This run uses the IHP SG13G2 PDK with a modified .lib file. The gates' delay, capacitance and power values were changed, so the results differ from those of the original IHP SG13G2. The other PDK files (.lef, .gds, wire RC) are unchanged.

## src/rtl/if_fetch.sv

```systemverilog
// rtl/if_fetch.sv - RISC-V instruction-fetch stage with 2-credit request window and 2-entry output queue
//
// Ports:
//   clk, rst                 rising-edge clock, synchronous active-high reset
//   stall                    IF/ID stall: hold queue head, no pop
//   redirect_valid/_pc       EX-stage redirect (highest priority below rst)
//   imem_req/_addr/_gnt      instruction memory request channel (req & gnt = accepted)
//   imem_rvalid/_rdata       in-order instruction memory responses
//   if_valid, pc, npc, instr queue head presented to IF/ID (pc/npc=0, instr=NOP when invalid)

module if_fetch #(
    parameter logic [31:0] RESET_PC = 32'h0000_0000
) (
    input  logic        clk,
    input  logic        rst,
    input  logic        stall,
    input  logic        redirect_valid,
    input  logic [31:0] redirect_pc,
    output logic        imem_req,
    output logic [31:0] imem_addr,
    input  logic        imem_gnt,
    input  logic        imem_rvalid,
    input  logic [31:0] imem_rdata,
    output logic        if_valid,
    output logic [31:0] pc,
    output logic [31:0] npc,
    output logic [31:0] instr
);

    localparam logic [31:0] NOP = 32'h0000_0033;

    logic [31:0] fetch_pc_q, fetch_pc_d;
    logic [31:0] inf_pc_q [2];
    logic [31:0] inf_pc_d [2];
    logic [1:0]  outstanding_q, outstanding_d;
    logic [1:0]  drop_cnt_q, drop_cnt_d;
    logic [31:0] q_pc_q [2];
    logic [31:0] q_pc_d [2];
    logic [31:0] q_instr_q [2];
    logic [31:0] q_instr_d [2];
    logic [1:0]  q_count_q, q_count_d;

    logic [2:0]  credit_used;
    logic        grant;
    logic        resp;
    logic        drop;
    logic        keep;
    logic        pop;
    logic [1:0]  live;
    logic        inf_wr_idx;
    logic        q_wr_idx;

    // Head decode: outputs come only from registered queue state.
    assign if_valid  = (q_count_q != 2'd0);
    assign pc        = if_valid ? q_pc_q[0] : 32'h0;
    assign npc       = if_valid ? (q_pc_q[0] + 32'd4) : 32'h0;
    assign instr     = if_valid ? q_instr_q[0] : NOP;
    assign imem_addr = fetch_pc_q;

    always_comb begin
        credit_used = {1'b0, outstanding_q} + {1'b0, q_count_q};
        imem_req    = !rst && !redirect_valid && (credit_used < 3'd2);
        grant       = imem_req && imem_gnt;
        // A response with nothing outstanding is a protocol error and is ignored.
        resp        = imem_rvalid && (outstanding_q != 2'd0);
        drop        = resp && (drop_cnt_q != 2'd0);
        keep        = resp && !drop;
        pop         = if_valid && !stall && !redirect_valid;
        // Live (non-stale) requests sit at the front of the in-flight FIFO.
        live        = outstanding_q - drop_cnt_q;
        // A grant implies live <= 1 and a kept response implies q_count <= 1,
        // so a single index bit suffices for both write slots.
        inf_wr_idx  = (live != 2'd0) && !keep;
        q_wr_idx    = (q_count_q != 2'd0) && !pop;
    end

    always_comb begin
        fetch_pc_d    = fetch_pc_q;
        inf_pc_d      = inf_pc_q;
        outstanding_d = outstanding_q;
        drop_cnt_d    = drop_cnt_q;
        q_pc_d        = q_pc_q;
        q_instr_d     = q_instr_q;
        q_count_d     = q_count_q;

        if (redirect_valid) begin
            fetch_pc_d    = redirect_pc & 32'hFFFF_FFFC;
            // Every request still pending after this cycle becomes stale;
            // a response arriving now is simply discarded.
            outstanding_d = outstanding_q - {1'b0, resp};
            drop_cnt_d    = outstanding_q - {1'b0, resp};
            q_count_d     = 2'd0;
        end else begin
            outstanding_d = outstanding_q + {1'b0, grant} - {1'b0, resp};
            drop_cnt_d    = drop_cnt_q - {1'b0, drop};

            if (keep) begin
                inf_pc_d[0] = inf_pc_q[1];
            end
            if (grant) begin
                inf_pc_d[inf_wr_idx] = fetch_pc_q;
                fetch_pc_d           = fetch_pc_q + 32'd4;
            end

            if (pop) begin
                q_pc_d[0]    = q_pc_q[1];
                q_instr_d[0] = q_instr_q[1];
            end
            if (keep) begin
                q_pc_d[q_wr_idx]    = inf_pc_q[0];
                q_instr_d[q_wr_idx] = imem_rdata;
            end
            q_count_d = q_count_q - {1'b0, pop} + {1'b0, keep};
        end
    end

    always_ff @(posedge clk) begin
        if (rst) begin
            fetch_pc_q    <= RESET_PC;
            inf_pc_q      <= '{default: 32'h0};
            outstanding_q <= 2'd0;
            drop_cnt_q    <= 2'd0;
            q_pc_q        <= '{default: 32'h0};
            q_instr_q     <= '{default: 32'h0};
            q_count_q     <= 2'd0;
        end else begin
            fetch_pc_q    <= fetch_pc_d;
            inf_pc_q      <= inf_pc_d;
            outstanding_q <= outstanding_d;
            drop_cnt_q    <= drop_cnt_d;
            q_pc_q        <= q_pc_d;
            q_instr_q     <= q_instr_d;
            q_count_q     <= q_count_d;
        end
    end

endmodule

```

## config.mk

```make
export PLATFORM = ihp-sg13g2
export DESIGN_NAME = if_fetch
export DESIGN_NICKNAME = d
export VERILOG_FILES = /design/src/rtl/if_fetch.sv
export SDC_FILE = /design/constraint.sdc
export NUM_CORES = 1
export LEC_CHECK = 0
export BUFFER_PORTS_ARGS = -buffer_cell sg13g2_buf_2
export CAP_MARGIN = 20
export CORE_MARGIN = 24
export CORE_UTILIZATION = 40
export CTS_BUF_LIST = sg13g2_buf_4 sg13g2_buf_8
export DETAILED_ROUTE_END_ITERATION = 16
export LIB_FILES = /design/modified/sg13g2_stdcell_typ_1p20V_25C.lib
export PLACE_DENSITY_LB_ADDON = 0.25
export RECOVER_POWER = 50
export SETUP_SLACK_MARGIN = 0.15
export SKIP_LAST_GASP = 1
export SLEW_MARGIN = 20
export SYNTH_ARGS = -nofsm -noshare
export SYNTH_HDL_FRONTEND = slang
export SYNTH_SLANG_ARGS = --single-unit
```

## constraint.sdc

```tcl
create_clock -name clk -period 2.7 [get_ports clk]
set_clock_uncertainty 0.1 [all_clocks]
set_input_delay 0.135 -clock clk [delete_from_list [all_inputs] [get_ports clk]]
set_output_delay 0.135 -clock clk [all_outputs]
set_load 0.01 [all_outputs]
```

## ihp-sg13g2_excerpts/config.mk

```make
# Some lines of ihp-sg13g2/config.mk
# The design's config.mk overrides what is set with ?=.
export DONT_USE_CELLS += \
sg13g2_lgcp_1 \
sg13g2_sighold \
sg13g2_slgcp_1 \
sg13g2_dfrbp_2
export IO_PLACER_V ?= Metal2
export IO_PLACER_H ?= Metal3
export MIN_ROUTING_LAYER    ?= Metal2
export MAX_ROUTING_LAYER    ?= Metal5
```

## ihp-sg13g2_excerpts/tech.lef

```lef
# Some lines of ihp-sg13g2/lef/sg13g2_tech.lef
LAYER Metal1
  TYPE ROUTING ;
  DIRECTION HORIZONTAL ;
  PITCH 0.42 ;
  WIDTH 0.16 ;
END Metal1
LAYER Metal2
  TYPE ROUTING ;
  DIRECTION VERTICAL ;
  PITCH 0.48 ;
  WIDTH 0.20 ;
END Metal2
LAYER Metal3
  TYPE ROUTING ;
  DIRECTION HORIZONTAL ;
  PITCH 0.42 ;
  WIDTH 0.20 ;
END Metal3
LAYER Metal4
  TYPE ROUTING ;
  DIRECTION VERTICAL ;
  PITCH 0.48 ;
  WIDTH 0.20 ;
END Metal4
LAYER Metal5
  TYPE ROUTING ;
  DIRECTION HORIZONTAL ;
  PITCH 0.42 ;
  WIDTH 0.20 ;
END Metal5
# Some lines of ihp-sg13g2/lef/sg13g2_stdcell.lef
SITE CoreSite
  CLASS CORE ;
  SIZE 0.48 BY 3.78 ;
END CoreSite
```

## ihp-sg13g2_excerpts/setRC.tcl

```tcl
# Some lines of ihp-sg13g2/setRC.tcl
# kohm/um and pF/um, for estimates until the routed wires are extracted.
set_layer_rc -layer Metal2 -resistance 2.53519E-03 -capacitance 1.69121E-04
set_layer_rc -layer Metal3 -resistance 1.54329E-03 -capacitance 1.82832E-04
set_layer_rc -layer Metal4 -resistance 6.31424E-04 -capacitance 1.66454E-04
set_layer_rc -layer Metal5 -resistance 6.84051E-04 -capacitance 8.57431E-05
set_wire_rc -signal -resistance 2.07259E-03 -capacitance 1.73072E-04
set_wire_rc -clock -resistance 2.48603E-03 -capacitance 1.44812E-04
```

## ihp-sg13g2_excerpts/modified/cells.lib

```liberty
/* Modified .lib (not the original IHP SG13G2 values) */
/* An excerpt, not the whole library; the values are the modified ones that the flow read. It holds,
   for a selection of cell families, the type with the most instances after synthesis (run 1). It
   also covers part of the worst setup path after synthesis (run 1). Delay tables are given for some
   arcs of that path, cut to the rows and columns near its slews and loads. The other tables are
   samples, cut to their first index points. Other cells, attributes and tables are omitted. */
/* /design/modified/sg13g2_stdcell_typ_1p20V_25C.lib (modified) */
library (sg13g2_stdcell_typ_1p20V_25C) {
  delay_model : table_lookup;
  capacitive_load_unit (1,pf);
  leakage_power_unit : "1pW";
  time_unit : "1ns";
  voltage_unit : "1V";
  input_threshold_pct_fall : 50;
  input_threshold_pct_rise : 50;
  nom_voltage : 1.2;
  output_threshold_pct_fall : 50;
  output_threshold_pct_rise : 50;
  slew_lower_threshold_pct_fall : 20;
  slew_lower_threshold_pct_rise : 20;
  slew_upper_threshold_pct_fall : 80;
  slew_upper_threshold_pct_rise : 80;
  power_lut_template (POWER_7x7ds1) {
    variable_1 : input_transition_time;
    variable_2 : total_output_net_capacitance;
  }
  lu_table_template (TIMING_DELAY_7x7ds1) {
    variable_1 : input_net_transition;
    variable_2 : total_output_net_capacitance;
  }
  power_lut_template (passive_POWER_7x1ds1) {
    variable_1 : input_transition_time;
  }
  cell (sg13g2_a21oi_1) {
    area : 9.072;
    cell_leakage_power : 131.649;
    pin (Y) {
      direction : "output";
      function : "!((A1*A2)+B1)";
      max_capacitance : 0.3;
      timing () {
        related_pin : "A1";
        timing_sense : negative_unate;
        timing_type : combinational;
        cell_fall (TIMING_DELAY_7x7ds1) {
          index_1 ("0.0186, 0.0966, 0.174");
          index_2 ("0.001, 0.0234");
          values ( \
            "0.0608103, 0.206787", \
            "0.105694, 0.271482", \
            "0.133774, 0.328383" \
          );
        }
      }
      internal_power () {
        related_pin : "B1";
        rise_power (POWER_7x7ds1) {
          index_1 ("0.0186, 0.0966");
          index_2 ("0.001, 0.0234");
          values ( \
            "0.00156539, 0.00187772", \
            "0.0015239, 0.00170401" \
          );
        }
      }
    }
    pin (A1) {
      direction : "input";
      capacitance : 0.00319476;
      rise_capacitance : 0.00316508;
      fall_capacitance : 0.00322444;
    }
    pin (A2) {
      direction : "input";
      capacitance : 0.00323246;
      rise_capacitance : 0.00328157;
      fall_capacitance : 0.00318335;
    }
    pin (B1) {
      direction : "input";
      capacitance : 0.00305099;
      rise_capacitance : 0.00312573;
      fall_capacitance : 0.00297626;
    }
  }
  cell (sg13g2_and2_1) {
    area : 9.072;
    cell_leakage_power : 170.636;
    pin (X) {
      direction : "output";
      function : "(A*B)";
      max_capacitance : 0.3;
      timing () {
        related_pin : "A";
        timing_sense : positive_unate;
        timing_type : combinational;
        cell_rise (TIMING_DELAY_7x7ds1) {
          index_1 ("0.0186, 0.0966, 0.174");
          index_2 ("0.001, 0.0234");
          values ( \
            "0.078231, 0.159397", \
            "0.116215, 0.198529", \
            "0.141141, 0.22443" \
          );
        }
      }
    }
    pin (A) {
      direction : "input";
      capacitance : 0.00233916;
      rise_capacitance : 0.00234082;
      fall_capacitance : 0.00233748;
    }
    pin (B) {
      direction : "input";
      capacitance : 0.00233323;
      rise_capacitance : 0.00238234;
      fall_capacitance : 0.00228412;
    }
  }
  cell (sg13g2_buf_1) {
    area : 7.2576;
    cell_leakage_power : 118.039;
    pin (X) {
      direction : "output";
      function : "A";
      max_capacitance : 0.3;
    }
    pin (A) {
      direction : "input";
      capacitance : 0.00235393;
      rise_capacitance : 0.00238444;
      fall_capacitance : 0.00232341;
    }
  }
  cell (sg13g2_buf_8) {
    area : 23.5872;
    pin (X) {
      direction : "output";
      function : "A";
      max_capacitance : 2.4;
      timing () {
        related_pin : "A";
        timing_sense : positive_unate;
        timing_type : combinational;
        cell_rise (TIMING_DELAY_7x7ds1) {
          index_1 ("0.3294, 0.6408, 1.263");
          index_2 ("0.001, 0.1872");
          values ( \
            "0.189228, 0.288173", \
            "0.249547, 0.360246", \
            "0.331496, 0.463879" \
          );
        }
      }
    }
    pin (A) {
      direction : "input";
      capacitance : 0.00890841;
      rise_capacitance : 0.0090572;
      fall_capacitance : 0.00875963;
    }
  }
  cell (sg13g2_dfrbpq_1) {
    area : 48.9888;
    cell_leakage_power : 775.984;
    pin (Q) {
      direction : "output";
      function : "IQ";
      max_capacitance : 0.3;
      timing () {
        related_pin : "CLK";
        timing_sense : non_unate;
        timing_type : rising_edge;
        cell_rise (TIMING_DELAY_7x7ds1) {
          index_1 ("0.0186, 0.0966");
          index_2 ("0.0234, 0.039");
          values ( \
            "0.338981, 0.405254", \
            "0.397344, 0.463795" \
          );
        }
      }
    }
    pin (CLK) {
      direction : "input";
      capacitance : 0.00290816;
      rise_capacitance : 0.00311782;
      fall_capacitance : 0.00266357;
      internal_power () {
        rise_power (passive_POWER_7x1ds1) {
          index_1 ("0.0186, 0.0966");
          values ( \
            "0.00740136, 0.00714254" \
          );
        }
      }
    }
    pin (D) {
      direction : "input";
      capacitance : 0.0014906;
      rise_capacitance : 0.00148001;
      fall_capacitance : 0.00150121;
    }
    pin (RESET_B) {
      direction : "input";
      capacitance : 0.00534099;
      rise_capacitance : 0.00535142;
      fall_capacitance : 0.0053323;
    }
    ff (IQ,IQN) {
      clear : "RESET_B'";
      clocked_on : "CLK";
      next_state : "D";
    }
  }
  cell (sg13g2_inv_1) {
    area : 5.4432;
    cell_leakage_power : 59.223;
    pin (Y) {
      direction : "output";
      function : "!(A)";
      max_capacitance : 0.3;
      timing () {
        related_pin : "A";
        timing_sense : negative_unate;
        timing_type : combinational;
        cell_rise (TIMING_DELAY_7x7ds1) {
          index_1 ("0.0186, 0.0966");
          index_2 ("0.001, 0.0234, 0.039");
          values ( \
            "0.0232381, 0.0959335, 0.144795", \
            "0.0450117, 0.143938, 0.194746" \
          );
        }
      }
    }
    pin (A) {
      direction : "input";
      capacitance : 0.00286745;
      rise_capacitance : 0.0029192;
      fall_capacitance : 0.00281571;
    }
  }
  cell (sg13g2_mux2_1) {
    area : 18.144;
    cell_leakage_power : 197.071;
    pin (X) {
      direction : "output";
      function : "(!S*A0)+(S*A1)";
      max_capacitance : 0.3;
      timing () {
        related_pin : "A0";
        timing_sense : positive_unate;
        timing_type : combinational;
        cell_rise (TIMING_DELAY_7x7ds1) {
          index_1 ("0.0186, 0.0966");
          index_2 ("0.001, 0.0234");
          values ( \
            "0.106535, 0.201764", \
            "0.154424, 0.250102" \
          );
        }
      }
    }
    pin (A0) {
      direction : "input";
      capacitance : 0.00369813;
      rise_capacitance : 0.0037546;
      fall_capacitance : 0.00364165;
    }
    pin (A1) {
      direction : "input";
      capacitance : 0.00383653;
      rise_capacitance : 0.00389278;
      fall_capacitance : 0.00378029;
    }
    pin (S) {
      direction : "input";
      capacitance : 0.00671691;
      rise_capacitance : 0.00677846;
      fall_capacitance : 0.00665536;
    }
  }
  cell (sg13g2_nand2_1) {
    area : 7.2576;
    cell_leakage_power : 121.868;
    pin (Y) {
      direction : "output";
      function : "!(A*B)";
      max_capacitance : 0.3;
      internal_power () {
        related_pin : "B";
        rise_power (POWER_7x7ds1) {
          index_1 ("0.0186, 0.0966");
          index_2 ("0.001, 0.0234");
          values ( \
            "0.00164961, 0.00177438", \
            "0.0015206, 0.00165926" \
          );
        }
      }
    }
    pin (A) {
      direction : "input";
      capacitance : 0.00294365;
      rise_capacitance : 0.00298619;
      fall_capacitance : 0.0029011;
    }
    pin (B) {
      direction : "input";
      capacitance : 0.00303768;
      rise_capacitance : 0.00315795;
      fall_capacitance : 0.0029174;
    }
  }
  cell (sg13g2_nand4_1) {
    area : 10.8864;
    pin (Y) {
      direction : "output";
      function : "!(A*B*C*D)";
      max_capacitance : 0.3;
      timing () {
        related_pin : "A";
        timing_sense : negative_unate;
        timing_type : combinational;
        cell_fall (TIMING_DELAY_7x7ds1) {
          index_1 ("0.0186, 0.0966");
          index_2 ("0.001, 0.0234");
          values ( \
            "0.0954275, 0.394471", \
            "0.139084, 0.450067" \
          );
        }
      }
    }
    pin (A) {
      direction : "input";
      capacitance : 0.00292845;
      rise_capacitance : 0.00296052;
      fall_capacitance : 0.00289637;
    }
    pin (B) {
      direction : "input";
      capacitance : 0.00307055;
      rise_capacitance : 0.00316912;
      fall_capacitance : 0.00297196;
    }
    pin (C) {
      direction : "input";
      capacitance : 0.00308965;
      rise_capacitance : 0.00320119;
      fall_capacitance : 0.00297811;
    }
    pin (D) {
      direction : "input";
      capacitance : 0.00305933;
      rise_capacitance : 0.0031837;
      fall_capacitance : 0.00293497;
    }
  }
  cell (sg13g2_nor2_1) {
    area : 7.2576;
    cell_leakage_power : 80.4358;
    pin (Y) {
      direction : "output";
      function : "!(A+B)";
      max_capacitance : 0.3;
    }
    pin (A) {
      direction : "input";
      capacitance : 0.00377044;
      rise_capacitance : 0.0037351;
      fall_capacitance : 0.00380578;
    }
    pin (B) {
      direction : "input";
      capacitance : 0.00361963;
      rise_capacitance : 0.00371103;
      fall_capacitance : 0.00352822;
    }
  }
  cell (sg13g2_nor4_2) {
    area : 21.7728;
    pin (Y) {
      direction : "output";
      function : "!(A+B+C+D)";
      max_capacitance : 0.6;
      timing () {
        related_pin : "B";
        timing_sense : negative_unate;
        timing_type : combinational;
        cell_rise (TIMING_DELAY_7x7ds1) {
          index_1 ("0.174, 0.3294");
          index_2 ("0.001, 0.0468, 0.078");
          values ( \
            "0.206115, 0.596507, 0.854038", \
            "0.237739, 0.652476, 0.911392" \
          );
        }
      }
    }
    pin (A) {
      direction : "input";
      capacitance : 0.00714101;
      rise_capacitance : 0.00705851;
      fall_capacitance : 0.0072235;
    }
    pin (B) {
      direction : "input";
      capacitance : 0.00708928;
      rise_capacitance : 0.00706776;
      fall_capacitance : 0.00711078;
    }
    pin (C) {
      direction : "input";
      capacitance : 0.00703335;
      rise_capacitance : 0.00706819;
      fall_capacitance : 0.00699852;
    }
    pin (D) {
      direction : "input";
      capacitance : 0.00686212;
      rise_capacitance : 0.00709116;
      fall_capacitance : 0.00663308;
    }
  }
  cell (sg13g2_o21ai_1) {
    area : 9.072;
    cell_leakage_power : 191.226;
    pin (Y) {
      direction : "output";
      function : "!((A1+A2)*B1)";
      max_capacitance : 0.3;
      timing () {
        related_pin : "A1";
        timing_sense : negative_unate;
        timing_type : combinational;
        cell_rise (TIMING_DELAY_7x7ds1) {
          index_1 ("0.0186, 0.0966, 0.174");
          index_2 ("0.001, 0.0234");
          values ( \
            "0.125662, 0.420419", \
            "0.179255, 0.48134", \
            "0.214102, 0.533478" \
          );
        }
      }
    }
    pin (A1) {
      direction : "input";
      capacitance : 0.00428187;
      rise_capacitance : 0.00439951;
      fall_capacitance : 0.00416423;
    }
    pin (A2) {
      direction : "input";
      capacitance : 0.00424256;
      rise_capacitance : 0.00447998;
      fall_capacitance : 0.00400515;
    }
    pin (B1) {
      direction : "input";
      capacitance : 0.00407623;
      rise_capacitance : 0.00419052;
      fall_capacitance : 0.00396194;
    }
  }
  cell (sg13g2_or3_1) {
    area : 12.7008;
    cell_leakage_power : 126.8;
    pin (X) {
      direction : "output";
      function : "(A+B+C)";
      max_capacitance : 0.3;
      timing () {
        related_pin : "A";
        timing_sense : positive_unate;
        timing_type : combinational;
        cell_rise (TIMING_DELAY_7x7ds1) {
          index_1 ("0.0186, 0.0966, 0.174");
          index_2 ("0.001, 0.0234");
          values ( \
            "0.101999, 0.208871", \
            "0.166598, 0.274094", \
            "0.210518, 0.319738" \
          );
        }
      }
    }
    pin (A) {
      direction : "input";
      capacitance : 0.00290554;
      rise_capacitance : 0.00291739;
      fall_capacitance : 0.0028937;
    }
    pin (B) {
      direction : "input";
      capacitance : 0.00283095;
      rise_capacitance : 0.00287211;
      fall_capacitance : 0.00278979;
    }
    pin (C) {
      direction : "input";
      capacitance : 0.00269145;
      rise_capacitance : 0.00279932;
      fall_capacitance : 0.00258359;
    }
  }
  cell (sg13g2_tiehi) {
    area : 7.2576;
    cell_leakage_power : 74.3246;
    pin (L_HI) {
      direction : "output";
      function : "1";
    }
  }
  cell (sg13g2_xor2_1) {
    area : 14.5152;
    cell_leakage_power : 197.754;
    pin (X) {
      direction : "output";
      function : "(A^B)";
      max_capacitance : 0.3;
      timing () {
        related_pin : "A";
        timing_sense : non_unate;
        timing_type : combinational;
        cell_rise (TIMING_DELAY_7x7ds1) {
          index_1 ("0.0186, 0.0966, 0.174");
          index_2 ("0.001, 0.0234");
          values ( \
            "0.0651861, 0.21164", \
            "0.096947, 0.248381", \
            "0.116384, 0.279309" \
          );
        }
      }
    }
    pin (A) {
      direction : "input";
      capacitance : 0.00540055;
      rise_capacitance : 0.00546483;
      fall_capacitance : 0.00533627;
    }
    pin (B) {
      direction : "input";
      capacitance : 0.00482747;
      rise_capacitance : 0.00490376;
      fall_capacitance : 0.00475118;
    }
  }
}
```

# results with the modified .lib
Word level (Yosys, flattened, before mapping):

Cells that the tools add are included.

* word-level logic and storage cells: 78
* register bits: 230
* bits of input ports: 70
* output and inout bits: 130

* reduce and logical (&&, ||, !) cells: 26
* bitwise operators: 3
* mux-type cells: 23
* add/sub/neg operators: 10
* magnitude comparators: 5

Operator list (number)
* 32-bit two-way mux: 13
* 64-bit bitwise mux: 3
* 64-bit two-way mux: 3
* 32-bit by 3-bit adder with 32-bit output, second input constant: 2
* 32-bit demux with 1-bit select: 2
* 1-bit logical AND: 12
* 2-bit nonzero test: 5
* 2-bit by 1-bit subtractor with 2-bit output: 4
* 1-bit logical NOT: 6
* 2-bit by 1-bit adder with 2-bit output: 2
* 2-bit greater-or-equal comparator, second input constant: 2
* 2-bit by 1-bit < comparator with 1-bit output, second input constant: 2
* 2-bit two-way mux: 2
* 1-bit inverter with 2-bit output: 2
* 2-bit AND reduction: 2
* 2-bit by 2-bit adder with 3-bit output: 1
* 3-bit by 2-bit < comparator with 1-bit output, second input constant: 1
* 2-bit OR reduction: 1
* 2-bit subtractor: 1
* 1-bit inverter: 1

Logic depth before layout (Yosys ltp):

Gate-level depths: netlist (run 1).

* depth after elaboration: 14
* mapped depth: 10
* mapped depth without buffers: 6

Least setup slack after synthesis (run 1):

Ideal clock, no wire load.

* path kind: reg-to-reg
* from: register fetch_pc_q[5] (netlist: imem_addr[5])
* to: register fetch_pc_q[19] (netlist: imem_addr[19])
* path buffers: 2
* required time: 2.385 ns
* period minus slack after synthesis: 2.208 ns
* data arrival time: 1.893 ns
* setup slack: 0.492 ns
* cell stages (with the launch flop): 8
* setup time: 0.215 ns
* cell sequence: dfrbpq_1 -> buf_16 -> nand4_1 -> nor4_2 -> buf_8 -> nand2_2 -> o21ai_1 -> a21oi_1

* longest elaborated chain between the ends: 3

RTL lines
* from (decl): RTL line 32 `logic [31:0] fetch_pc_q, fetch_pc_d;`
* from (signal assigned): RTL line 127 `fetch_pc_q <= fetch_pc_d;`
* 32-bit by 3-bit adder with 32-bit output: RTL line 102 `fetch_pc_d = fetch_pc_q + 32'd4;`
* 32-bit two-way mux: RTL line 100 `if (grant) begin`
* 32-bit two-way mux: RTL line 86 `if (redirect_valid) begin`

No other way between the ends. The select of a mux whose other input is x is not followed.
A chain may end at the register's enable or synchronous reset.

Worst setup path in the final report (run 1):

* from: register fetch_pc_q[8] (netlist: imem_addr[8])
* to: register fetch_pc_q[24] (netlist: imem_addr[24])

Same word-level chain as after synthesis.

Use of the excerpt's cells after synthesis (run 1):

Instances and area
* a21oi_1: number 232, area 2104.7 um^2
* dfrbpq_1: number 228, area 11169.4 um^2
* nand2_1: number 221, area 1603.9 um^2
* o21ai_1: number 122, area 1106.8 um^2
* buf_1: number 115, area 834.6 um^2
* and2_1: number 82, area 743.9 um^2
* nor2_1: number 52, area 377.4 um^2
* nand4_1: number 26, area 283.0 um^2
* xor2_1: number 24, area 348.4 um^2
* inv_1: number 11, area 59.9 um^2
* buf_8: number 7, area 165.1 um^2
* or3_1: number 5, area 63.5 um^2
* mux2_1: number 4, area 72.6 um^2
* nor4_2: number 2, area 43.5 um^2
* tiehi: number 1, area 7.3 um^2
* types not in the excerpt (21): number 252, area 2760.9 um^2
* total: number 1384, area 21745.0 um^2

Cell delays on the worst setup path before layout (run 1):

Ideal clock, no wire load.

* path kind: reg-to-reg
* clock arrival at the launching flip-flop: 0.0000 ns

Arc by arc
* dfrbpq_1: pins CLK to Q, transitions rise to rise, slew at the input 0.0000 ns, fanout 2, load 0.0280 pF, cell delay 0.3447 ns, output arrival 0.3447 ns
* buf_16: pins A to X, transitions rise to rise, slew at the input 0.1861 ns, fanout 8, load 0.0261 pF, cell delay 0.1550 ns, output arrival 0.4997 ns
* nand4_1: pins A to Y, transitions rise to fall, slew at the input 0.0352 ns, fanout 2, load 0.0106 pF, cell delay 0.2345 ns, output arrival 0.7342 ns
* nor4_2: pins B to Y, transitions fall to rise, slew at the input 0.2703 ns, fanout 7, load 0.0265 pF, cell delay 0.4512 ns, output arrival 1.1855 ns
* buf_8: pins A to X, transitions rise to rise, slew at the input 0.4043 ns, fanout 10, load 0.0330 pF, cell delay 0.2212 ns, output arrival 1.4067 ns
* nand2_2: pins B to Y, transitions rise to fall, slew at the input 0.0570 ns, fanout 4, load 0.0165 pF, cell delay 0.1355 ns, output arrival 1.5422 ns
* o21ai_1: pins A1 to Y, transitions fall to rise, slew at the input 0.1199 ns, fanout 1, load 0.0032 pF, cell delay 0.2195 ns, output arrival 1.7617 ns
* a21oi_1: pins A1 to Y, transitions rise to fall, slew at the input 0.1559 ns, fanout 1, load 0.0015 pF, cell delay 0.1314 ns, output arrival 1.8931 ns

* data arrival time: 1.8931 ns
* required time: 2.3848 ns
* setup slack: 0.4917 ns

# results with the modified .lib
==> results of run 1 <==
[metal layers]
metal   part of all wire (%)  up-vias  GRT usage [%]  routed length, µm
Metal1                     -     5927              -                  -
Metal2                    48     5017           17.4              23800
Metal3                    49      183           14.2              24300
Metal4                   2.1        0         0.0907               1050
Metal5                     0        -              0                  0
[Yosys cell counts (all sizes together)]
cell type  instances
a21o               2
a21oi            232
a221oi             1
a22oi            111
and2              82
and3               9
and4              11
buf              165
dfrbpq           228
inv               11
mux2               4
nand2            222
nand2b             7
nand3             27
nand3b             1
nand4             26
nor2              52
nor2b             12
nor3               5
nor4               6
o21ai            122
or2                3
or3                5
or4                1
tiehi              1
tielo              1
xnor2             13
xor2              24
[report_power, final]
group / total, µW / internal, µW / switching [µW]
clock network: 1600 / 706 / 892
registers: 3170 / 3110 / 54.1
logic: 311 / 89.9 / 220
total: 5080 / 3910 / 1170
[final timing paths]
check,start,endpoint
worst max-delay path,imem_addr[8],imem_addr[24]
worst min-delay path,redirect_pc[9],imem_addr[9]
worst max register to register,imem_addr[8],imem_addr[24]
worst min register to register,inf_pc_q[0],inf_pc_q[0]
[registers in the layout (all words and copies together), names as in the netlist]
signal / cells
imem_addr: 30
outstanding_q: 2
drop_cnt_q: 2
q_pc_q: 64
q_instr_q: 64
q_count_q: 2
inf_pc_q: 64
[cell families (layout without fill, tap and decap cells)]
family,count (synthesis),in the layout,synth area share [%]
simple gates,469,469,18.3
xor+xnor,37,37,2.47
flops,228,228,51.4
mux,4,4,0.334
compound gates,468,468,20.5
buf+inv,176,536,7.01
other cells,2,230,0.0668
[cell type report]
type	count	share of cell area [%]
Multi-Input combinational cell	978	33.3
Timing Repair Buffer	483	15.5
Clock buffer	41	3.56
Tie cell	230	6.15
Sequential cell	228	41.2
Inverter	11	0.221
Clock inverter	1	0.0401
[critical path, stage by stage (launching register included)]
cell and delay, ps:
dfrbpq_1 420, nand4_1 250, buf_1 160, nor4_2 220, buf_1 280, buf_1 210, nand4_1 220, buf_1 170
a22oi_1 160, o21ai_1 150
[repair_timing]
action,CTS,global route
endpoints found under the setup margin,43,141
pin swaps,6,24
resized for setup,14,13
hold endpoints to repair,40,0
setup buffers,9,31
hold buffers,40,0
[stage by stage]
| stage | hold WS [ps] | std cells | power [µW] | utilization (%) | instance area [µm²] |
|---|---|---|---|---|---|
| detailed placement | 302 | 1850 | 3490 | 47.2 | 25300 |
| floorplan | 219 | 1612 | 3370 | - | 23400 |
| global route | 11.7 | 1972 | 5290 | 50.6 | 27100 |
| finish | 25.0 | 1972 | 5080 | 50.6 | 27100 |
| global placement | 299 | 1848 | 3480 | 47.2 | 25300 |
| CTS | 2.63 | 1941 | 5110 | 50.4 | 27100 |
==> reports/results.tsv, run 1 <==
stage	metric	value	unit
outcome	status	completed	
pwr	powerDensity	187	mW/mm²
floorplan	die_area	0.0791	mm²
sta	min_period	2550	ps
route	drt-vias-per-instance	5.64	
critical_path	crit_path_end_kind	register	
synth	ys_seq_area_share	51.4	%
floorplan	fp-row-count	61	
critical_path	reg2reg_slack	150	ps
route	drt_wl_total	49200	µm
synth	synth.area.top_cells	dfrbpq_1 51%, a21oi_1 9.7%, nand2_1 7.4%	
route	drc	0	
place	place.gp.congestion	0.545	
synth	synth_top_area_share	51.4	%
route	wire_per_inst	24.9	µm
floorplan	core	0.0537	mm²
sta	finalHoldViolCount	0	
synth	yosysTopAreaCell	dfrbpq_1	
min_path	min_path_cells	3	
final_layout	seq_area	0.0112	mm²
final_layout	final_cell_mix	301 x buf_1, 231 x a21oi_1, 228 x tiehi	
sta	fmax	393	MHz
route	drtPass1Iterations	5	
synth	ys_ff_latch	228	
final_layout	antennaDiodeCount	0	
critical_path	arrival	2590	ps
floorplan	dieWidth	281	µm
synth	syn_inst	1384	
sta	worst_pin_slew	666	ps
sta	rsz0062_at_grt	true	
final_layout	nNetsFinal	2040	
synth	synth_cell_types	36	
clock_network	clk_pin_slew	40	ps
floorplan	fp.dieH	281	µm
clock_network	cts-root-buf	buf_8	
clock_network	cts_buffer_depth	3	
floorplan	ios	200	
critical_path	timing_worst_setup_path_type	register to register	
pwr	p_leak	2.26	µW
route	vias	11100	
clock_network	cts_tree	done	
sta	slew-limit-headroom	73.4	%
route	drt-initial-drc-count	464	
final_layout	drive_gt1_share	10.4	%
place	io_buffers	195	
synth	avgSynthCellArea	15.7	µm²
sta	fin_setup_tns	0	ps
critical_path	rr_worst_depth	9	
grt	grt_pass1_wl	75300	µm
sta	setup_viol	0	
floorplan	initial_core_util	40.5	%
final_layout	num-fill-cells	3190	
synth	netlist_area	0.0217	mm²
place	place_ws	153	ps
pwr	vdd_ir_drop_max	5530	µV
min_path	hold_path.class	input port to register	
floorplan	num_tap_cells	0	
final_layout	layout_commonest_cell	buf_1	
grt	grt_pass1_vias	11500	
grt	antenna_found_initial	0	
route	ant_nets	0	
job	drv_cap	0	
synth	yosysWarningCount	1	
sta	period_share	94.3	%
sta	slew_viol_final	0	
critical_path	worstSetupStartpointType	register	
clock_network	numCtsBuffers	38	
grt	grtUsageTotal	7.87	%
final_layout	multi_input_area	0.00905	mm²
place	dp_hpwl	38700	µm
critical_path	cp_max_fo	8	
clock_network	ctsHtreeMaxLevel	3	
sta	drv_fanout	0	
final_layout	area_growth	24.8	%
critical_path	crit_required	2740	ps
grt	grt.overflow.total	0	
clock_network	insertion_delay	360	ps
clock_network	clock_sinks	228	
sta	fin_ws	155	ps
grt	grt_max_degree	9	
(Power assumes the default switching activity.)
==> inputs of run 2 (changes only) <==
CELL_PAD_IN_SITES_DETAIL_PLACEMENT = 1   (was unset)
CELL_PAD_IN_SITES_GLOBAL_PLACEMENT = 1   (was unset)
CORE_ASPECT_RATIO = 1.2   (was unset)
clock period = 2.8 ns   (was 2.7 ns; I/O delays follow)
# results with the modified .lib
==> run 2 against run 1 <==
- via count rose by 0.73%
- design area decreased by 0.26%
- sequential power shrank 4%
- count of clock-buffer cells in the layout stayed put
- global-route usage up 0.64 points
- total power decreased by 3.4%
- critical endpoint is now inf_pc_q[52]
==> reports/results.tsv, run 2 (synthesis gave the netlist of run 1 again) <==
stage	metric	value	unit	change
clock_network	cts_buffer_depth	3		unchanged
route	wire_per_inst	26.6	µm	was 24.9 µm
clock_network	numCtsBuffers	38		unchanged
floorplan	ios	200		unchanged
final_layout	top_regs	inf_pc_q (64), q_instr_q (64), q_pc_q (64)		unchanged
clock_network	clock_sinks	228		unchanged
floorplan	dieWidth	261	µm	was 281 µm
final_layout	antennaDiodeCount	0		unchanged
route	ant_nets	0		unchanged
place	io_buffers	195		unchanged
clock_network	cts_tree	done		unchanged
critical_path	arrival	2580	ps	was 2590 ps
place	place.gp.congestion	0.551		was 0.545
grt	grt_max_degree	9		unchanged
critical_path	timing_worst_setup_path_type	register to register		unchanged
route	wl_metal4	533	µm	was 1050 µm
min_path	hold_end	imem_addr[10]		was imem_addr[9]
floorplan	die_area	0.0792	mm²	was 0.0791 mm²
sta	fin_setup_tns	0	ps	unchanged
final_layout	final_cell_mix	300 x buf_1, 232 x a21oi_1, 228 x tiehi		was 301 x buf_1, 231 x a21oi_1, 228 x tiehi
sta	fmax	393	MHz	about the same
sta	rsz0062_at_grt	true		unchanged
clock_network	cts-root-buf	buf_8		unchanged
pwr	power.total	4910	µW	was 5080 µW
floorplan	core	0.0530	mm²	was 0.0537 mm²
place	place_area	0.0254	mm²	was 0.0253 mm²
final_layout	multi_input_area	0.00906	mm²	was 0.00905 mm²
clock_network	insertion_delay	360	ps	about the same
sta	setup_viol	0		unchanged
final_layout	num-fill-cells	3742		was 3190
floorplan	num_tap_cells	0		unchanged
floorplan	fp.dieH	303	µm	was 281 µm
route	drtPass1Iterations	4		was 5
sta	finalHoldViolCount	0		unchanged
job	drv_cap	0		unchanged
route	wl_metal2	28700	µm	was 23800 µm
min_path	min_path_cells	3		unchanged
pwr	p_leak	1.99	µW	was 2.26 µW
place	place_ws	174	ps	was 153 ps
route	vias	11200		was 11100
critical_path	worstSetupStartpointType	register		unchanged
route	drt-vias-per-instance	5.71		was 5.64
critical_path	cp_max_fo	8		unchanged
final_layout	seq_area	0.0112	mm²	about the same
critical_path	reg2reg_slack	250	ps	was 150 ps
pwr	vdd_ir_drop_max	3770	µV	was 5530 µV
place	dp_hpwl	41100	µm	was 38700 µm
final_layout	drive_gt1_share	10.3	%	was 10.4%
outcome	status	completed		unchanged
floorplan	fp-row-count	66		was 61
grt	grt.overflow.total	0		unchanged
critical_path	crit_path_end_kind	register		unchanged
floorplan	initial_core_util	41.0	%	was 40.5%
final_layout	area_growth	24.5	%	was 24.8%
sta	min_period	2550	ps	about the same
sta	fin_ws	253	ps	was 155 ps
clock_network	ctsHtreeMaxLevel	3		unchanged
critical_path	crit_required	2840	ps	was 2740 ps
min_path	hold_path.class	input port to register		unchanged
final_layout	utilization	51.0	%	was 50.6%
sta	slew-limit-headroom	83.1	%	was 73.4%
final_layout	layout_commonest_cell	buf_1		unchanged
clock_network	clk_pin_slew	40	ps	about the same
route	drc	0		unchanged
route	drt-initial-drc-count	474		was 464
sta	drv_fanout	0		unchanged
route	route.metal3.wl	23000	µm	was 24300 µm
sta	period_share	90.9	%	was 94.3%
critical_path	r2r_end	inf_pc_q[52]		was imem_addr[24]
pwr	powerDensity	181	mW/mm²	was 187 mW/mm²
grt	grtUsageTotal	8.51	%	was 7.87%
critical_path	reg2reg_from	outstanding_q[1]		was imem_addr[8]
grt	grt_pass1_wl	81400	µm	was 75300 µm
critical_path	rr_worst_depth	9		unchanged
final_layout	design_area	0.0271	mm²	about the same
grt	grt_pass1_vias	12100		was 11500
min_path	worstHoldStart	redirect_pc[10]		was redirect_pc[9]
sta	slew_viol_final	0		unchanged
grt	antenna_found_initial	0		unchanged
route	drt_wl_total	52200	µm	was 49200 µm
final_layout	nNetsFinal	2032		was 2040
sta	worst_pin_slew	423	ps	was 666 ps
==> run 2: changes by cell type in the layout (fill, tap and decap cells not counted), moves of 2 or more <==
cell      previous run  this run
and3_1               9         7
and3_2               0         2
and4_1               9        11
and4_2               2         0
buf_2              136       130
dfrbpq_1           217       214
dfrbpq_2            11        14
nor4_1               5         3
nor4_2               1         3
==> run 2: report_power, final <==
part | switching, µW | internal (µW)
Sequential | 49.8 | 3000
Clock | 866 | 681
Combinational | 218 | 87.0
==> run 2: how the worst max path moves through the flow <==
stage | cells past startpoint | to | startpoint
after CTS | 8 | inf_pc_q[43] | outstanding_q[1]
after detailed placement | 8 | inf_pc_q[43] | outstanding_q[1]
after floorplan | 7 | imem_addr[19] | imem_addr[5]
after global routing | 9 | q_pc_q[43] | q_count_q[0]
after global placement | 6 | inf_pc_q[34] | outstanding_q[1]
final | 9 | inf_pc_q[52] | outstanding_q[1]
==> run 2: repair_timing <==
| action | in CTS | in global routing |
|---|---|---|
| endpoints found under the hold margin | 39 | 0 |
| setup buffers | 4 | 21 |
| gates resized for setup | 5 | 26 |
| endpoints found under the setup margin | 30 | 166 |
| hold buffers | 39 | 0 |
| pin swaps | 3 | 12 |
==> run 2: layer usage <==
layer / global-route usage (%) / up-vias / share of wire [%]
Metal1: - / 5919 / -
Metal4: 0.0108 / 0 / 1.0
Metal3: 13.3 / 105 / 44
Metal2: 21.6 / 5184 / 55
Metal5: 0 / - / 0
==> run 2: critical path, cell delays in order, from the launching register on <==
cell and delay [ps]:
dfrbpq_2 360, nor4_2 280, nand3_1 240, buf_1 150
o21ai_1 280, buf_1 230, buf_8 130, buf_1 220
o21ai_1 190, a21oi_1 140
==> run 2: metrics by stage <==
stage | cells | hold WS [ps]
floorplan | 1612 | 224
global placement | 1857 | 302
detailed placement | 1858 | 305
CTS | 1943 | 2.51
global route | 1964 | 15.5
finish | 1964 | 31.9
==> run 2: cell type report <==
class,count,area share [%]
sequential,228,41.3
multi-input combinational,978,33.4
timing repair buffer,475,15.2
tie,230,6.16
clock buffer,41,3.57
inverter,11,0.228
clock inverter,1,0.0402
==> inputs of run 3 (changes only) <==
CORE_ASPECT_RATIO = unset   (was 1.2)
# results with the modified .lib
==> run 3 against run 2 <==
- critical path depth down 1
- clock power hardly changed
- core utilization shrank 0.38 points
- critical path type is now register to output pin
- largest cell class unchanged
- highest routed layer unchanged
==> reports/results.tsv, run 3 (synthesis gave the netlist of run 1 again) <==
stage	metric	value	unit	change
outcome	status	completed		unchanged
clock_network	cts-root-buf	buf_8		unchanged
final_layout	nNetsFinal	2025		was 2032
critical_path	crit_path_end_kind	output pin		was register
pwr	vdd_ir_drop_max	9670	µV	was 3770 µV
route	wire_per_inst	27.4	µm	was 26.6 µm
clock_network	numCtsBuffers	38		unchanged
pwr	switchingPower	1140	µW	was 1130 µW
pwr	seqPwrFrac	62.1	%	was 62.2%
grt	antenna_found_initial	0		unchanged
route	drtPass1Iterations	5		was 4
critical_path	cp_max_fo	7		was 8
final_layout	antennaDiodeCount	0		unchanged
critical_path	worstSetupStartpointType	register		unchanged
route	drt-vias-per-instance	5.71		about the same
final_layout	multi_input_area	0.00905	mm²	was 0.00906 mm²
pwr	pwr-share-clk	31.6	%	about the same
clock_network	cts_tree	done		unchanged
route	wl_metal2	29200	µm	was 28700 µm
place	place_ws	115	ps	was 174 ps
clock_network	clk_pin_slew	40	ps	about the same
sta	fin_ws	205	ps	was 253 ps
grt	grt.overflow.total	0		unchanged
sta	min_period	2590	ps	was 2550 ps
final_layout	layout_commonest_cell	buf_1		unchanged
pwr	swShare	23.2	%	was 23.1%
grt	grt_max_degree	9		unchanged
route	drc	0		unchanged
place	dp_hpwl	41500	µm	was 41100 µm
clock_network	ctsHtreeMaxLevel	3		unchanged
clock_network	clock_sinks	228		unchanged
pwr	pwr-share-comb	6.2	%	about the same
floorplan	die_area	0.0791	mm²	was 0.0792 mm²
final_layout	seq_area	0.0112	mm²	about the same
critical_path	reg2reg_slack	210	ps	was 250 ps
final_layout	drive_gt1_share	11.2	%	was 10.3%
clock_network	cts_buffer_depth	3		unchanged
final_layout	num-fill-cells	3809		was 3742
sta	slew-limit-headroom	80.7	%	was 83.1%
floorplan	num_tap_cells	0		unchanged
sta	hold_slack	31.0	ps	was 31.9 ps
pwr	internal_power	3770	µW	about the same
route	ant_nets	0		unchanged
critical_path	timing_worst_setup_path_type	register to output pin		was register to register
final_layout	top_regs	inf_pc_q (64), q_instr_q (64), q_pc_q (64)		unchanged
floorplan	fp.dieH	281	µm	was 303 µm
route	drt_wl_total	53700	µm	was 52200 µm
min_path	hold_path.class	input port to register		unchanged
critical_path	crit_required	2560	ps	was 2840 ps
floorplan	fp-row-count	61		was 66
floorplan	ios	200		unchanged
place	io_buffers	195		unchanged
grt	grt_pass1_vias	11900		was 12100
route	drt-initial-drc-count	433		was 474
sta	period_share	92.7	%	was 90.9%
place	dp.cells	1847		was 1858
sta	drv_fanout	0		unchanged
grt	grt_pass1_wl	82500	µm	was 81400 µm
floorplan	dieWidth	281	µm	was 261 µm
pwr	p_leak	2.03	µW	was 1.99 µW
sta	slew_viol_final	0		unchanged
route	route.metal3.wl	23500	µm	was 23000 µm
route	routed.top_layer	Metal4		unchanged
grt	grtUsageTotal	8.63	%	was 8.51%
sta	worst_pin_slew	485	ps	was 423 ps
final_layout	final_cell_mix	273 x buf_1, 231 x a21oi_1, 228 x tiehi		was 300 x buf_1, 232 x a21oi_1, 228 x tiehi
sta	rsz0062_at_grt	true		unchanged
route	wl_metal4	999	µm	was 533 µm
place	place.gp.congestion	0.535		was 0.551
critical_path	arrival	2350	ps	was 2580 ps
clock_network	insertion_delay	360	ps	about the same
sta	setup_viol	0		unchanged
sta	finalHoldViolCount	0		unchanged
job	drv_cap	0		unchanged
pwr	powerDensity	181	mW/mm²	about the same
floorplan	initial_core_util	40.5	%	was 41.0%
sta	fmax	385	MHz	was 393 MHz
final_layout	area_growth	25.0	%	was 24.5%
final_layout	utilization	50.7	%	was 51.0%
route	vias	11200		about the same
floorplan	core	0.0537	mm²	was 0.0530 mm²
final_layout	instances_no_fill	1957		was 1964
==> run 3: cell type report <==
cell class,instances,area share (%)
Multi-Input combinational cell,978,33.3
Clock buffer,41,3.56
Tie cell,230,6.14
Timing Repair Buffer,468,15.6
Inverter,11,0.220
Sequential cell,228,41.2
Clock inverter,1,0.0400
==> run 3: routing by layer <==
metal,global-route usage (%),vias up
Metal1,-,5903
Metal2,21.4,5131
Metal3,13.6,137
Metal4,0.288,0
Metal5,0,-
==> run 3: final timing paths <==
path             startpoint             to  depth (start not counted)
min          redirect_pc[7]   imem_addr[7]                          3
max              q_pc_q[46]        npc[31]                          8
min reg2reg     inf_pc_q[1]    inf_pc_q[1]                          1
max reg2reg    q_count_q[0]  q_instr_q[32]                         11
==> run 3: repair_timing <==
action | CTS | global route
endpoints found under the hold margin | 39 | 0
endpoints found under the setup margin | 37 | 86
setup buffers | 10 | 19
pin swaps | 6 | 15
hold buffers | 39 | 0
resized for setup | 7 | 26
==> run 3: worst max-delay path: stages, from the launching register on <==
cell	delay, ps
dfrbpq_2	330
nand3_1	200
buf_2	170
nor3_2	240
nand4_1	300
buf_2	210
or3_1	250
a21oi_1	120
buf_2	160
==> run 3: through the flow <==
| step | setup TNS [ps] | total power [µW] | instance area [µm²] |
|---|---|---|---|
| after floorplan | 0 | 3250 | 23400 |
| after global placement | 0 | 3360 | 25500 |
| after detailed placement | 0 | 3370 | 25500 |
| after CTS | 0 | 4950 | 27200 |
| after global routing | -34.2 | 5120 | 27200 |
| final | 0 | 4920 | 27200 |
==> run 3: power by group through the flow <==
stage / clock (µW) / combinational [µW] / sequential (µW)
final: 1550 / 307 / 3050
after global routing: 1710 / 349 / 3060
after floorplan: 0 / 180 / 3070
after detailed placement: 0 / 277 / 3090
after global placement: 0 / 269 / 3090
after CTS: 1590 / 302 / 3050
